File: src/rtl/dma_if_mch.sv
// dma_if_mch: multi-channel DMA front end for a single AHB master control port.
//   Channels post transfer descriptors with Start; a round-robin arbiter picks
//   one pending channel at a time while the control FSM is idle and drives its
//   beats (Request/Addr/Size/Write/Burst/Beat). Grant advances the beat
//   address, Retry rewinds one beat, Error aborts with Done+ErrDone, and a
//   zero-length descriptor completes without touching the bus.
// Ports:
//   CLK, RST_N                       clock, async active-low reset
//   Start/WR/WRAddr/WRLen/WRSize/
//   WRBurst/Din/DmaLock              per-channel descriptor, write data, lock
//   ReadEn/DoutVld/Done/ErrDone/
//   ChBusy                           per-channel handshakes and status
//   Dout                             read data shared by all channels
//   Lock/Busy                        bus lock, any channel pending or active
//   Request/Addr/Size/Write/Burst/
//   Beat/DataIn                      master control port
//   DataOut/DataReady/Grant/Okay/
//   Error/Retry                      master responses
// Optional feature: define DMA_IF_MCH_TIMEOUT_EN to add parameter TO_CYC and
//   abort (Done+ErrDone) when END waits TO_CYC cycles for a response.
module dma_if_mch #(
  parameter int unsigned NUM_CH = 4,
  parameter int unsigned AW     = 32,
  parameter int unsigned DW     = 32,
  parameter int unsigned LW     = 10
`ifdef DMA_IF_MCH_TIMEOUT_EN
  , parameter int unsigned TO_CYC = 255
`endif
) (
  input  logic                 CLK,
  input  logic                 RST_N,
  input  logic [NUM_CH-1:0]    Start,
  input  logic [NUM_CH-1:0]    WR,
  input  logic [NUM_CH*AW-1:0] WRAddr,
  input  logic [NUM_CH*LW-1:0] WRLen,
  input  logic [NUM_CH*3-1:0]  WRSize,
  input  logic [NUM_CH-1:0]    WRBurst,
  input  logic [NUM_CH*DW-1:0] Din,
  input  logic [NUM_CH-1:0]    DmaLock,
  output logic [NUM_CH-1:0]    ReadEn,
  output logic [NUM_CH-1:0]    DoutVld,
  output logic [DW-1:0]        Dout,
  output logic [NUM_CH-1:0]    Done,
  output logic [NUM_CH-1:0]    ErrDone,
  output logic [NUM_CH-1:0]    ChBusy,
  output logic                 Lock,
  output logic                 Busy,
  output logic                 Request,
  output logic [AW-1:0]        Addr,
  output logic [2:0]           Size,
  output logic                 Write,
  output logic                 Burst,
  output logic [2:0]           Beat,
  output logic [DW-1:0]        DataIn,
  input  logic [DW-1:0]        DataOut,
  input  logic                 DataReady,
  input  logic                 Grant,
  input  logic                 Okay,
  input  logic                 Error,
  input  logic                 Retry
);

  localparam int unsigned IW = (NUM_CH > 1) ? $clog2(NUM_CH) : 1;

  typedef enum logic [1:0] {S_IDLE, S_OP, S_END} state_t;

  state_t          cs;
  logic [IW-1:0]   act;
  logic [IW-1:0]   last;
  logic [LW-1:0]   len_cnt;
  logic [NUM_CH-1:0] pend;

  // Per-channel descriptor slots
  logic            s_wr    [NUM_CH];
  logic [AW-1:0]   s_addr  [NUM_CH];
  logic [LW-1:0]   s_len   [NUM_CH];
  logic [2:0]      s_size  [NUM_CH];
  logic            s_burst [NUM_CH];

  logic [IW-1:0]   win;
  logic            win_vld;
  logic [IW-1:0]   cand;
  logic [DW-1:0]   din_sel;
  logic            lock_sel;
  logic [AW-1:0]   step;

`ifdef DMA_IF_MCH_TIMEOUT_EN
  localparam int unsigned TOW = ($clog2(TO_CYC + 1) > 8) ? $clog2(TO_CYC + 1) : 8;
  logic [TOW-1:0]  to_cnt;
`endif

  // Burst beat code chosen from the descriptor length
  function automatic logic [2:0] beat_code(input logic [LW-1:0] len);
    if (len == LW'(4))       beat_code = 3'b001;
    else if (len == LW'(8))  beat_code = 3'b010;
    else if (len == LW'(16)) beat_code = 3'b011;
    else                     beat_code = 3'b000;
  endfunction

  // Round-robin search starting just after the last served channel
  always_comb begin
    win     = '0;
    win_vld = 1'b0;
    cand    = '0;
    for (int k = 1; k <= int'(NUM_CH); k++) begin
      cand = IW'((int'(last) + k) % int'(NUM_CH));
      if (!win_vld && pend[cand]) begin
        win     = cand;
        win_vld = 1'b1;
      end
    end
  end

  // Active-channel muxes and status
  always_comb begin
    din_sel  = '0;
    lock_sel = 1'b0;
    ChBusy   = pend;
    DoutVld  = '0;
    for (int i = 0; i < int'(NUM_CH); i++) begin
      if (act == IW'(i)) begin
        din_sel  = Din[i*DW +: DW];
        lock_sel = DmaLock[i];
        if (cs != S_IDLE) ChBusy[i] = 1'b1;
        DoutVld[i] = RST_N & DataReady & ~Write;
      end
    end
  end

  assign step    = AW'(1) << Size;
  assign Request = (cs == S_OP);
  assign Lock    = lock_sel & (cs != S_IDLE);
  assign Busy    = |ChBusy;
  // Pass-through data paths are forced to 0 while reset is held
  assign DataIn  = RST_N ? din_sel : '0;
  assign Dout    = RST_N ? DataOut : '0;

  // Descriptor capture, arbitration load and beat-control FSM
  always_ff @(posedge CLK or negedge RST_N) begin
    if (!RST_N) begin
      cs      <= S_IDLE;
      act     <= '0;
      last    <= '0;
      len_cnt <= '0;
      pend    <= '0;
      Addr    <= '0;
      Size    <= '0;
      Write   <= 1'b0;
      Burst   <= 1'b0;
      Beat    <= '0;
      ReadEn  <= '0;
      Done    <= '0;
      ErrDone <= '0;
      for (int i = 0; i < int'(NUM_CH); i++) begin
        s_wr[i]    <= 1'b0;
        s_addr[i]  <= '0;
        s_len[i]   <= '0;
        s_size[i]  <= '0;
        s_burst[i] <= 1'b0;
      end
`ifdef DMA_IF_MCH_TIMEOUT_EN
      to_cnt  <= '0;
`endif
    end else begin
      ReadEn  <= '0;
      Done    <= '0;
      ErrDone <= '0;

      // A busy channel ignores Start
      for (int i = 0; i < int'(NUM_CH); i++) begin
        if (Start[i] && !ChBusy[i]) begin
          pend[i]    <= 1'b1;
          s_wr[i]    <= WR[i];
          s_addr[i]  <= WRAddr[i*AW +: AW];
          s_len[i]   <= WRLen[i*LW +: LW];
          s_size[i]  <= WRSize[i*3 +: 3];
          s_burst[i] <= WRBurst[i];
        end
      end

`ifdef DMA_IF_MCH_TIMEOUT_EN
      if (cs == S_END) to_cnt <= to_cnt + TOW'(1);
      else             to_cnt <= '0;
`endif

      case (cs)
        S_IDLE: begin
          if (win_vld) begin
            pend[win] <= 1'b0;
            act       <= win;
            last      <= win;
            len_cnt   <= s_len[win];
            Addr      <= s_addr[win];
            Size      <= s_size[win];
            Write     <= s_wr[win];
            Burst     <= s_burst[win];
            Beat      <= beat_code(s_len[win]);
            if (s_len[win] == '0) begin
              Done[win] <= 1'b1;
            end else begin
              cs <= S_OP;
              // Prefetch the first write word
              if (s_wr[win]) ReadEn[win] <= 1'b1;
            end
          end
        end
        S_OP: begin
          if (Error) begin
            cs           <= S_IDLE;
            Done[act]    <= 1'b1;
            ErrDone[act] <= 1'b1;
          end else if (Retry) begin
            len_cnt <= len_cnt + LW'(1);
            Addr    <= Addr - step;
          end else begin
            if (Okay && Write) ReadEn[act] <= 1'b1;
            if (Grant) begin
              len_cnt <= len_cnt - LW'(1);
              Addr    <= Addr + step;
              if (len_cnt == LW'(1)) cs <= S_END;
            end
          end
        end
        S_END: begin
          if (Error) begin
            cs           <= S_IDLE;
            Done[act]    <= 1'b1;
            ErrDone[act] <= 1'b1;
          end else if (Retry) begin
            cs      <= S_OP;
            len_cnt <= len_cnt + LW'(1);
            Addr    <= Addr - step;
          end else if (Okay) begin
            cs        <= S_IDLE;
            Done[act] <= 1'b1;
`ifdef DMA_IF_MCH_TIMEOUT_EN
          end else if (to_cnt == TOW'(TO_CYC)) begin
            cs           <= S_IDLE;
            Done[act]    <= 1'b1;
            ErrDone[act] <= 1'b1;
`endif
          end
        end
        default: cs <= S_IDLE;
      endcase
    end
  end

endmodule
File: config.mk
export PLATFORM = asap7
export DESIGN_NAME = dma_if_mch
export DESIGN_NICKNAME = d
export VERILOG_FILES = /design/src/rtl/dma_if_mch.sv
export SDC_FILE = /design/constraint.sdc
export NUM_CORES = 1
export LEC_CHECK = 0
export ABC_CLOCK_PERIOD_IN_PS = 450
export BUFFER_PORTS_ARGS = -buffer_cell BUFx2_ASAP7_75t_R
export CAP_MARGIN = 20
export CORE_MARGIN = 3
export CORE_UTILIZATION = 35
export CORNER = BC
export CTS_BUF_LIST = BUFx16f_ASAP7_75t_R
export DETAILED_ROUTE_END_ITERATION = 8
export MAX_ROUTING_LAYER = M5
export PLACE_DENSITY = 0.59
export SKIP_CTS_REPAIR_TIMING = 1
export SLEW_MARGIN = 20
export SYNTH_ARGS = -nofsm -noshare
export SYNTH_HDL_FRONTEND = slang
export SYNTH_SLANG_ARGS = --single-unit
File: constraint.sdc
# times in ps, capacitances in fF
create_clock -name CLK -period 450 [get_ports CLK]
set_input_delay 45 -clock CLK [delete_from_list [all_inputs] [get_ports CLK]]
set_output_delay 45 -clock CLK [all_outputs]
set_load 1 [all_outputs]
Word level (Yosys, flattened, before mapping)
Cells that the tools add are included.
{"block": "word_totals", "reg_bits": 258, "latchBits": 0, "mem_bits_rw": 0, "rom_bits": 0, "in_bits": 363, "elab_cells": 208, "memories": 0}
{"block": "classes", "add_sub_neg": 8, "mul": 0, "n_div": 0, "magnitude_cmp": 9, "eq_ne": 19, "shifts": 1, "mux": 105, "bitwise_logic": 7, "n_reduce_logical": 27}
{"cell": "32-bit 2-to-1 mux", "n": 14}
{"cell": "32-bit case mux with 3 select lines", "n": 1}
{"cell": "10-bit 2-to-1 mux", "n": 8}
{"cell": "32-bit binary-select mux with 2-bit select", "n": 1}
{"cell": "4-bit 2-to-1 mux", "n": 15}
{"cell": "1-bit 2-to-1 mux", "n": 34}
{"cell": "32-bit adder", "n": 1}
{"cell": "2-bit 2-to-1 mux", "n": 16}
{"cell": "1-bit by 3-bit left shift with 32-bit output, first input constant", "n": 1}
{"cell": "32-bit subtractor", "n": 1}
{"cell": "10-bit case mux with 3 select lines", "n": 1}
{"cell": "10-bit binary-select mux with 2-bit select", "n": 1}
{"cell": "2-bit by 3-bit less-than comparator with 1-bit output, second input constant", "n": 6}
{"cell": "1-bit binary-select mux with 2-bit select", "n": 6}
{"cell": "4-bit case mux with 3 select lines", "n": 1}
{"cell": "6-bit AND reduction", "n": 2}
{"cell": "10-bit by 1-bit adder with 10-bit output, second input constant", "n": 1}
{"cell": "10-bit by 1-bit == test with 1-bit output, second input constant", "n": 1}
{"cell": "10-bit by 3-bit == test with 1-bit output, second input constant", "n": 1}
{"cell": "10-bit by 4-bit == test with 1-bit output, second input constant", "n": 1}
{"cell": "10-bit by 5-bit == test with 1-bit output, second input constant", "n": 1}
{"cell": "1-bit logical AND", "n": 10}
{"cell": "10-bit logical NOT", "n": 1}
{"cell": "2-bit != test, second input constant", "n": 5}
{"cell": "27 further kinds", "n": 46}

Longest topological paths before layout
Gate-level depths: netlist of run 1.
{"block": "depth", "word_depth": 21, "ltp_mapped": 15, "ltp_nobuf": 12}

Worst setup path before layout of run 1
No wires, ideal clock.
{"block": "synth_path", "path_kind": "register -> register", "from": "register Size[1]", "to": "register Addr[24]", "t_arrival_ps": 349.5, "required_ps": 435.3, "slack_ps": 85.7, "path_stages_with_launch": 15, "n_path_buf": 3, "synth_period_minus_slack_ps": 364.3, "path_cell_list": "DFFASRHQNx1 BUFx3 INVx1 BUFx3 OR3x1 INVx1 FAx1 OR3x1 OR5x1 NAND2x1 OA31x2 BUFx3 AND5x1 OA21x2 OA31x2"}
{"block": "synth_via", "elab_chain_cells": 6}
{"item": "start: declaration", "line": "50", "rtl": "output logic [2:0] Size,"}
{"item": "start signal: assignment", "line": "194", "rtl": "Size <= s_size[win];"}
{"item": "1-bit by 3-bit left shift with 32-bit output *", "line": "130", "rtl": "assign step = AW'(1) << Size;"}
{"item": "32-bit adder", "line": "219", "rtl": "Addr <= Addr + step;"}
{"item": "32-bit 2-to-1 mux", "line": "217", "rtl": "if (Grant) begin"}
{"item": "32-bit 2-to-1 mux", "line": "212", "rtl": "end else if (Retry) begin"}
{"item": "32-bit 2-to-1 mux", "line": "208", "rtl": "if (Error) begin"}
{"item": "32-bit case mux with 3 select lines *", "line": "186", "rtl": "case (cs)"}
{"item": "end signal: assignment", "line": "193", "rtl": "Addr <= s_addr[win];"}
{"item": "end signal: assignment", "line": "214", "rtl": "Addr <= Addr - step;"}
{"item": "end signal: assignment", "line": "219"}
{"item": "end: declaration", "line": "49", "rtl": "output logic [AW-1:0] Addr,"}
Every way passes the cells marked *; elsewhere a longest branch is shown, timed or not. The select of a mux whose other input is x is not followed.
A chain may end at the register's enable or synchronous reset.

Worst setup path after layout of run 1
{"block": "layout_path", "from": "register Size[1]", "to": "register Addr[12]"}
Same word-level chain as after synthesis.

==> reports/qor.csv, run 1 <==
stage;metric;value;unit
yosys;yosys_warnings;1;
clocking;cts_root_buf;BUFx16f;
pwr;ir_drop;8.03;mV
grt;grt_pass1_vias;19500;
critical_path;reg2reg_from;Size[1]$_DFFE_PN0P_;
grt;grt_start_max_net_pins;100;
sta;final-hold-violation-count;0;
route;wl_m4;1340;um
yosys;synth.cell_area;265;um^2
die;rows;101;
final_layout;syn_to_final_growth;22.9;%
clocking;cts_made_buffers;16;
pwr;p_leak;169;nW
pwr;p_comb_share;64.5;%
sta;fin_crit;376;ps
critical_path;crit_arrival;429;ps
yosys;synth-xor-area-share;1.45;%
yosys;yosys.area_share.simple;25.0;%
pwr;intPower;4.22;mW
clocking;clkLatencyLatePin;60;ps
critical_path;crit_path_top_delay_cell;DFFASRHQNx1;
clocking;clk_pin_slew_worst_paths;14;ps
sta;slew_headroom;39.2;%
route;drc;0;
pwr;p_total;7.48;mW
pwr;clock_power_share;9.3;%
route;viasPerCell;7.54;
hold_path;min_from;WRAddr[20];
place;pre_cts_ws;81.1;ps
yosys;synthAdderAreaFrac;0.154;%
sta;fmax;2.66;GHz
clocking;tritoncts;built;
sta;drv_slew;0;
yosys;ys_types;47;
route;drt_iter0_markers;702;
sta;rsz0062_at_grt;false;
yosys;synth_sequential_area_ratio;36.7;%
die;io_pins;490;
yosys;synth_compound_area_share;29.3;%
sta;tightest_slew;194;ps
pwr;pwr_density_cell;22900;nW/um^2
route;wl;9700;um
yosys;postSynthAreaPerCell;0.131;um^2
job;drv_cap;0;
sta;layout_worst_path_cycle_share;83.7;%
route;vias;22900;
sta;finalSetupTns;0;ps
critical_path;crit_fanout;14;
yosys;synth_async_sr_flop_share;100;%
place;dp_hpwl;7640;um
outcome;status;completed;
yosys;netlist.area_leader.share;36.7;%
critical_path;cp_slowest_stage_delay;50;ps
route;wl_m2;3550;um
route;ant_nets;0;
critical_path;cp-start-kind;register;
die;die_w;33.5;um
place;io_buffers;488;
yosys;synth_top_cell_by_area;DFFASRHQNx1;
route;wl_per_cell;3.19;um
sta;fin_skew;7.08;ps
final_layout;drive_gt1_share;41.6;%
yosys;yosys.cell_count.top_type;AO21x1;
clocking;h-tree-depth;1;
pwr;pwr-share-seq;26.2;%
route;wl_m3;4250;um
yosys;netlist_top_cells_area;DFFASRHQNx1 37%, AO21x1 12%, NOR2x1 6.2%;
critical_path;worstSetupEndpointType;register;
sta;holdWs;1.79;ps
critical_path;timing.critical_path.from;Size[1]$_DFFE_PN0P_;
grt;grt_util_all_layers;12.8;%
sta;setup_ws;73.5;ps
route;firstDrtPassIters;4;
yosys;netlist_instances;2021;
die;start_util;35.4;%
pwr;power_switching;3.25;mW
final_layout;nFillCells;3948;
die;die_h;33.5;um
clocking;cts_sinks;257;
sta;setup_viol;0;
yosys;synth_seq_cells;257;
final_layout;diodes;0;
clocking;cts_buffer_depth;3;
yosys;synth_comb_area_leader;compound AO/OA/AOI/OAI gates;
critical_path;worstPathRequired;503;ps
grt;grt_overflow;0;
final_layout;final_util;43.5;%
grt;grt_first_pass_wirelength;13500;um
yosys;synth_top_cells_by_count;354 x AO21x1, 257 x DFFASRHQNx1, 189 x NOR2x1, 172 x AND2x2, 153 x BUFx2;
hold_path;hold_class;in2reg;
yosys;ys.flop_type;DFFASRHQNx1;
die;core_area;750;um^2
critical_path;worstSetupPathType;reg2reg;
critical_path;path_cells;BUFx3 > INVx1 > OR3x1 > INVx1 > FAx1 > OR3x1 > OR5x1 > NAND2x1 > OA31x2 > AOI211x1 > OR4x1 > OA211x2;
final_layout;nets;3141;
die;design.die.area;1120;um^2
pwr;swShare;43.5;%
place;gp_congestion;0.675;
[metrics by stage]
stage / cell area [um^2] / cells
2_1_floorplan: 277 / 2277
3_3_place_gp: 310 / 2877
3_5_place_dp: 310 / 2877
4_1_cts: 316 / 2903
5_1_grt: 326 / 3037
6_report: 326 / 3037
[critical path: cells and delay by family (launching register included)]
kind,cells,cell delay (ps)
AOI/OAI and AO/OA,3,84
and+or+nand+nor,5,147
DFF,1,50
adders and majority gates,1,33
buffers and inverters,3,54
[layer usage]
metal / vias up / global-route usage [%] / share of wire, %
M1: 8329 / - / -
M2: 12500 / 22.4 / 37
M3: 1744 / 18.3 / 44
M4: 335 / 4.57 / 14
M5: 0 / 2.87 / 5.8
M6: 0 / - / 0
M7: - / - / 0
[area by class of cell]
cell class / count / area (um^2) / area share [%]
tie: 258 / 11.3 / 3.46
sequential: 257 / 97.4 / 29.9
clock inverter: 9 / 0.919 / 0.282
inverter: 121 / 5.42 / 1.66
tap: 253 / 7.38 / 2.26
timing repair buffer: 661 / 49.6 / 15.2
multi-input combinational: 1461 / 148 / 45.6
clock buffer: 17 / 5.45 / 1.67
[sequential cells by signal, indices dropped and copies added, names as in the netlist]
register  flops
Addr         32
Beat          2
Burst         1
Done          4
ErrDone       4
ReadEn        4
Size          3
Write         1
cs            2
last          2
len_cnt      10
pend          4
s_addr      128
s_burst       4
s_len        40
s_size       12
s_wr          4
[path summary, 6_finish.rpt]
| check | endpoint | slack [ps] | depth (start not counted) |
|---|---|---|---|
| worst max-delay path | Addr[12]$_DFFE_PN0P_ | 74 | 12 |
| worst min-delay path | s_addr[116]$_DFFE_PN0P_ | 2 | 2 |
| worst max register to register | Addr[12]$_DFFE_PN0P_ | 74 | 12 |
| worst min register to register | Burst$_DFFE_PN0P_ | 43 | 1 |
| max in group asynchronous | s_len[3]$_DFFE_PN0P_ | 299 | 4 |
| min in group asynchronous | Addr[18]$_DFFE_PN0P_ | 14 | 3 |
[cell families (layout without fill, tap and decap cells)]
family	Yosys count	count (layout)
adders and majority gates	2	2
buffers and inverters	301	808
DFF	257	257
xor gates and xnor gates	24	24
and+or+nand+nor	738	738
other	2	258
AOI/OAI and AO/OA	697	697
[cell usage in the layout (no fill, tap or decap), types with 15 or more instances in the layout]
master / synthesis / routed
AND2x2: 172 / 172
AO32x1: 15 / 15
XNOR2x2: 21 / 21
OR4x1: 18 / 18
TIEHIx1: 1 / 257
OR2x2: 65 / 65
DFFASRHQNx1: 257 / 257
AOI21x1: 26 / 26
AND3x1: 104 / 104
INVx1: 115 / 116
NAND2x1: 79 / 78
OR3x1: 58 / 58
BUFx2: 153 / 620
AO21x1: 354 / 354
OA21x2: 48 / 48
AO211x2: 22 / 22
AND4x1: 33 / 33
AO221x1: 38 / 38
OA211x2: 94 / 94
BUFx3: 18 / 30
BUFx16f: 0 / 18
NOR2x1: 189 / 189
OAI21x1: 29 / 29
[power groups by stage]
stage / combinational (mW) / sequential, mW / clock (mW)
2_1_floorplan: 4.23 / 1.78 / 0
3_3_place_gp: 4.74 / 1.97 / 0
3_5_place_dp: 4.77 / 1.98 / 0
4_1_cts: 4.78 / 1.96 / 0.702
5_1_grt: 5.03 / 1.99 / 0.723
6_report: 4.82 / 1.96 / 0.694
(Power assumes the default switching activity.)
==> run 2, diff against run 1 <==
- ABC_CLOCK_PERIOD_IN_PS: 450 -> 330
- PLACE_DENSITY: 0.59 -> 0.61
- clock period: 450 -> 330 ps (I/O delays scaled with it)
==> reports/qor.csv, run 2 (synthesis gave the netlist of run 1 again) <==
stage;metric;value;unit
outcome;status;completed;
place;io_buffers;488;
final_layout;drive_gt1_share;46.6;%
pwr;ir_drop;7.73;mV
sta;finalSetupTns;0;ps
grt;grt_first_pass_wirelength;13400;um
clocking;cts_made_buffers;16;
grt;grt_start_max_net_pins;115;
critical_path;cp-endpoint;Addr[30]$_DFFE_PN0P_;
die;core_area;750;um^2
place;gp_congestion;0.669;
route;wl_m4;1400;um
critical_path;worstPathRequired;371;ps
place;dp_cells;2924;
critical_path;r2r_cells;12;
die;die_h;33.5;um
route;wl;9930;um
clocking;clk_pin_slew_worst_paths;14;ps
sta;tightest_slew;204;ps
route;wl_m2;3590;um
final_layout;diodes;0;
grt;grt_pass1_vias;19800;
final_layout;fin_cells;3293;
route;firstDrtPassIters;5;
sta;rsz0062_at_grt;true;
sta;slew_headroom;36.3;%
die;design.die.area;1120;um^2
final_layout;layout_common_cells;812 x BUFx2, 355 x AO21x1, 257 x DFFASRHQNx1, 257 x TIEHIx1, 189 x NOR2x1;
die;start_util;35.4;%
clocking;h-tree-depth;1;
sta;layout_worst_path_cycle_share;99.5;%
final_layout;syn_to_final_growth;30.8;%
clocking;cts_buffer_depth;3;
route;drt_iter0_markers;665;
job;drv_cap;0;
final_layout;mostFrequentLayoutCell;BUFx2;
die;io_pins;490;
place;dp_hpwl;7790;um
die;die_w;33.5;um
clocking;cts_sinks;257;
critical_path;cp-start-kind;register;
sta;fmax;3.05;GHz
route;ant_nets;0;
die;rows;101;
critical_path;reg2reg_to;Addr[30]$_DFFE_PN0P_;
sta;fin_crit;328;ps
route;drc;0;
sta;fin_skew;6.47;ps
sta;final-hold-violation-count;0;
critical_path;r2r_slack;2;ps
route;wl_m3;4350;um
place;placedInstanceArea;315;um^2
final_layout;largest_register_ffs;128;
sta;holdWs;0.455;ps
clocking;clkLatencyLatePin;59;ps
critical_path;crit_fanout;5;
final_layout;regMostFlops;s_addr;
pwr;p_leak;184;nW
final_layout;top_regs;s_addr: 128 flops, s_len: 40 flops, Addr: 32 flops;
final_layout;nets;3397;
critical_path;timing.critical_path.from;Size[1]$_DFFE_PN0P_;
sta;setup_viol;0;
critical_path;reg2reg_from;Size[1]$_DFFE_PN0P_;
hold_path;hold_class;in2reg;
clocking;cts_root_buf;BUFx16f;
route;wl_per_cell;3.02;um
route;viasPerCell;7.34;
hold_path;min_from;WRAddr[20];
pwr;pwr_density_cell;30300;nW/um^2
route;vias;24200;
clocking;tritoncts;built;
sta;drv_slew;0;
grt;grt_util_all_layers;12.7;%
final_layout;final_cell_area;347;um^2
critical_path;worstSetupPathType;reg2reg;
grt;grt_overflow;0;
critical_path;worstSetupEndpointType;register;
final_layout;nFillCells;3810;
critical_path;crit_arrival;369;ps
==> run 2: cell count changes in the layout (fill, tap and decap cells not counted), sizes merged <==
cell     previous run  this run
AO21              355       356
CKINVDC             1         0
OA31                9        10
INV               129       130
BUF               678       932
==> run 2: critical path: stages (launching register included) <==
cell and delay [ps]:
DFFASRHQNx1 55, NAND2x1 22, OR2x2 20, NOR2x1 10, FAx1 31, NOR2x1 14, OA21x2 21, OA21x2 18
AO211x2 23, AO32x2 33, OA211x2 25, OA211x2 28, AOI221x1 11
==> run 2: cell type report <==
cell class | instances | area (um^2) | area share, %
Multi-Input combinational cell | 1463 | 149 | 43.0
Sequential cell | 257 | 97.4 | 28.1
Timing Repair Buffer | 915 | 70.2 | 20.2
Tie cell | 258 | 11.3 | 3.25
Tap cell | 253 | 7.38 | 2.13
Inverter | 121 | 5.48 | 1.58
Clock buffer | 17 | 5.45 | 1.57
Clock inverter | 9 | 0.671 | 0.193
==> run 2: power by group <==
| part | leakage (nW) | total, mW | switching (mW) | internal (mW) |
|---|---|---|---|---|
| clock network | 6.00 | 0.935 | 0.451 | 0.484 |
| logic | 148 | 6.97 | 3.48 | 3.50 |
| registers | 29.5 | 2.59 | 0.590 | 2.00 |
| total | 184 | 10.5 | 4.52 | 5.98 |
==> run 2: worst min path at each step <==
stage | to | cells after the start
3_3_place_gp | Addr[14]$_DFFE_PN0P_ | 1
2_1_floorplan | Addr[0]$_DFFE_PN0P_ | 0
4_1_cts | Addr[14]$_DFFE_PN0P_ | 1
3_5_place_dp | Addr[14]$_DFFE_PN0P_ | 1
6_report | s_addr[116]$_DFFE_PN0P_ | 3
5_1_grt | s_addr[110]$_DFFE_PN0P_ | 3
==> run 2: per-layer routing <==
layer | vias up | GRT usage (%) | share of wire (%)
M1 | 8846 | - | -
M2 | 13100 | 22.3 | 36
M5 | 0 | 3.33 | 6.0
M3 | 1876 | 17.8 | 44
M4 | 344 | 4.87 | 14
M7 | - | - | 0
M6 | 0 | - | 0
==> run 2: metrics by stage <==
step,util (%),total power [mW],setup slack [ps]
floorplan,-,8.21,-11.8
global placement,42.0,9.35,4.49
detailed placement,42.0,9.41,-2.90
CTS,42.8,10.3,-10.9
global route,46.3,10.9,-1.86
finish,46.3,10.5,1.63
==> run 3, diff against run 2 <==
- HOLD_SLACK_MARGIN: unset -> 2.0
==> reports/qor.csv, run 3 (synthesis gave the netlist of run 1 again) <==
stage;metric;value;unit
outcome;status;completed;
route;drc;0;
sta;tightest_slew;198;ps
pwr;p_leak;185;nW
final_layout;regMostFlops;s_addr;
sta;fin_crit;328;ps
grt;grt_util_all_layers;12.7;%
clocking;cts_root_buf;BUFx16f;
route;ant_nets;0;
final_layout;top_regs;s_addr: 128 flops, s_len: 40 flops, Addr: 32 flops;
final_layout;drive_gt1_share;47.2;%
route;wl_m2;3580;um
critical_path;worstPathRequired;371;ps
clocking;clkLatencyLatePin;59;ps
sta;holdWs;1.50;ps
route;drt_iter0_markers;673;
sta;rsz0062_at_grt;true;
route;wl;9950;um
hold_path;min_to;s_addr[107]$_DFFE_PN0P_;
sta;drv_slew;0;
die;die_w;33.5;um
grt;grt_start_max_net_pins;115;
critical_path;path_cells;NAND2x1 > OR2x2 > NOR2x1 > FAx1 > NOR2x1 > OA21x2 > OA21x2 > AO211x2 > AO32x2 > OA211x2 > OA211x2 > AOI221x1;
final_layout;largest_register_ffs;128;
route;firstDrtPassIters;4;
sta;slew_headroom;38.1;%
pwr;pwr_density_cell;30100;nW/um^2
critical_path;worstSetupEndpointType;register;
critical_path;r2r_slack;2;ps
clocking;tritoncts;built;
final_layout;nFillCells;3832;
sta;layout_worst_path_cycle_share;99.4;%
clocking;clk_pin_slew_worst_paths;14;ps
route;wl_m3;4390;um
place;gp_congestion;0.669;
die;rows;101;
die;start_util;35.4;%
sta;fin_skew;6.75;ps
place;io_buffers;488;
critical_path;crit_path_top_delay_cell;DFFASRHQNx1;
route;wl_m4;1400;um
grt;grt_pass1_vias;19800;
hold_path;min_from;WRAddr[11];
critical_path;crit_fanout;5;
critical_path;cp_slowest_stage_delay;55;ps
grt;grt_overflow;0;
critical_path;cp.buffers_inverters;0;
pwr;pwr-share-seq;24.7;%
clocking;h-tree-depth;1;
job;drv_cap;0;
pwr;intPower;5.99;mW
clocking;cts_buffer_depth;3;
critical_path;cp-start-kind;register;
critical_path;reg2reg_from;Size[1]$_DFFE_PN0P_;
critical_path;worstSetupPathType;reg2reg;
route;vias;24300;
pwr;p_comb_share;66.4;%
critical_path;timing.critical_path.from;Size[1]$_DFFE_PN0P_;
die;core_area;750;um^2
pwr;power_switching;4.53;mW
critical_path;r2r_cells;12;
final_layout;nets;3430;
die;die_h;33.5;um
pwr;swShare;43.0;%
grt;grt_first_pass_wirelength;13400;um
critical_path;crit_family;compound AO/OA/AOI/OAI gates;
final_layout;layout_common_cells;845 x BUFx2, 355 x AO21x1, 257 x DFFASRHQNx1, 257 x TIEHIx1, 189 x NOR2x1;
route;highest_layer;M5;
clocking;cts_sinks;257;
die;design.die.area;1120;um^2
critical_path;crit_arrival;369;ps
place;dp_hpwl;7790;um
final_layout;mostFrequentLayoutCell;BUFx2;
clocking;cts_made_buffers;16;
sta;fmax;3.05;GHz
pwr;ir_drop;7.73;mV
final_layout;diodes;0;
place;placedInstanceArea;315;um^2
final_layout;final_cell_area;349;um^2
sta;final-hold-violation-count;0;
hold_path;min_path_cells;3;
route;wl_per_cell;2.99;um
sta;setup_viol;0;
pwr;p_total;10.5;mW
hold_path;hold_class;in2reg;
critical_path;reg2reg_to;Addr[30]$_DFFE_PN0P_;
route;viasPerCell;7.30;
die;io_pins;490;
final_layout;syn_to_final_growth;31.7;%
pwr;clock_power_share;8.9;%
[run 3: area by class of cell]
type / instances / area [um^2] / share of cell area [%]
Timing Repair Buffer: 948 / 72.6 / 20.8
Inverter: 121 / 5.48 / 1.57
Multi-Input combinational cell: 1463 / 149 / 42.7
Tap cell: 253 / 7.38 / 2.11
Clock buffer: 17 / 5.45 / 1.56
Tie cell: 258 / 11.3 / 3.23
Sequential cell: 257 / 97.4 / 27.9
Clock inverter: 9 / 0.671 / 0.192
[run 3: through the flow]
stage          setup WS, ps  setup TNS [ps]  instances  utilization (%)
2_1_floorplan         -11.8           -47.1       2277                -
3_3_place_gp           4.49               0       2924             42.0
4_1_cts               -10.9           -86.3       2950             42.8
3_5_place_dp          -2.90           -4.81       2924             42.0
5_1_grt               -1.86           -3.34       3326             46.6
6_report               1.99               0       3326             46.6
[run 3: layer usage]
layer  track usage [%]  up-vias
M5                3.33        0
M1                   -     8912
M6                   -        0
M7                   -        -
M2                22.3    13200
M4                4.87      342
M3                17.8     1869
[run 3: power groups by stage]
stage | Sequential, mW | Clock [mW] | Combinational, mW
4_1_cts | 2.59 | 0.943 | 6.81
6_report | 2.59 | 0.936 | 6.99
5_1_grt | 2.62 | 0.973 | 7.27
3_3_place_gp | 2.61 | 0 | 6.74
3_5_place_dp | 2.62 | 0 | 6.79
2_1_floorplan | 2.42 | 0 | 5.78
[run 3: worst max-delay path by stage]
stage / endpoint / slack (ps) / depth (start not counted)
floorplan: Addr[12]$_DFFE_PN0P_ / -12 / 14
global placement: Addr[28]$_DFFE_PN0P_ / 4 / 12
detailed placement: Addr[28]$_DFFE_PN0P_ / -3 / 12
CTS: Addr[28]$_DFFE_PN0P_ / -11 / 12
global route: Addr[30]$_DFFE_PN0P_ / -2 / 12
finish: Addr[30]$_DFFE_PN0P_ / 2 / 12
[run 3: worst min-delay path: stages]
cell	delay [ps]
BUFx2	10
BUFx2	14
AO21x1	15
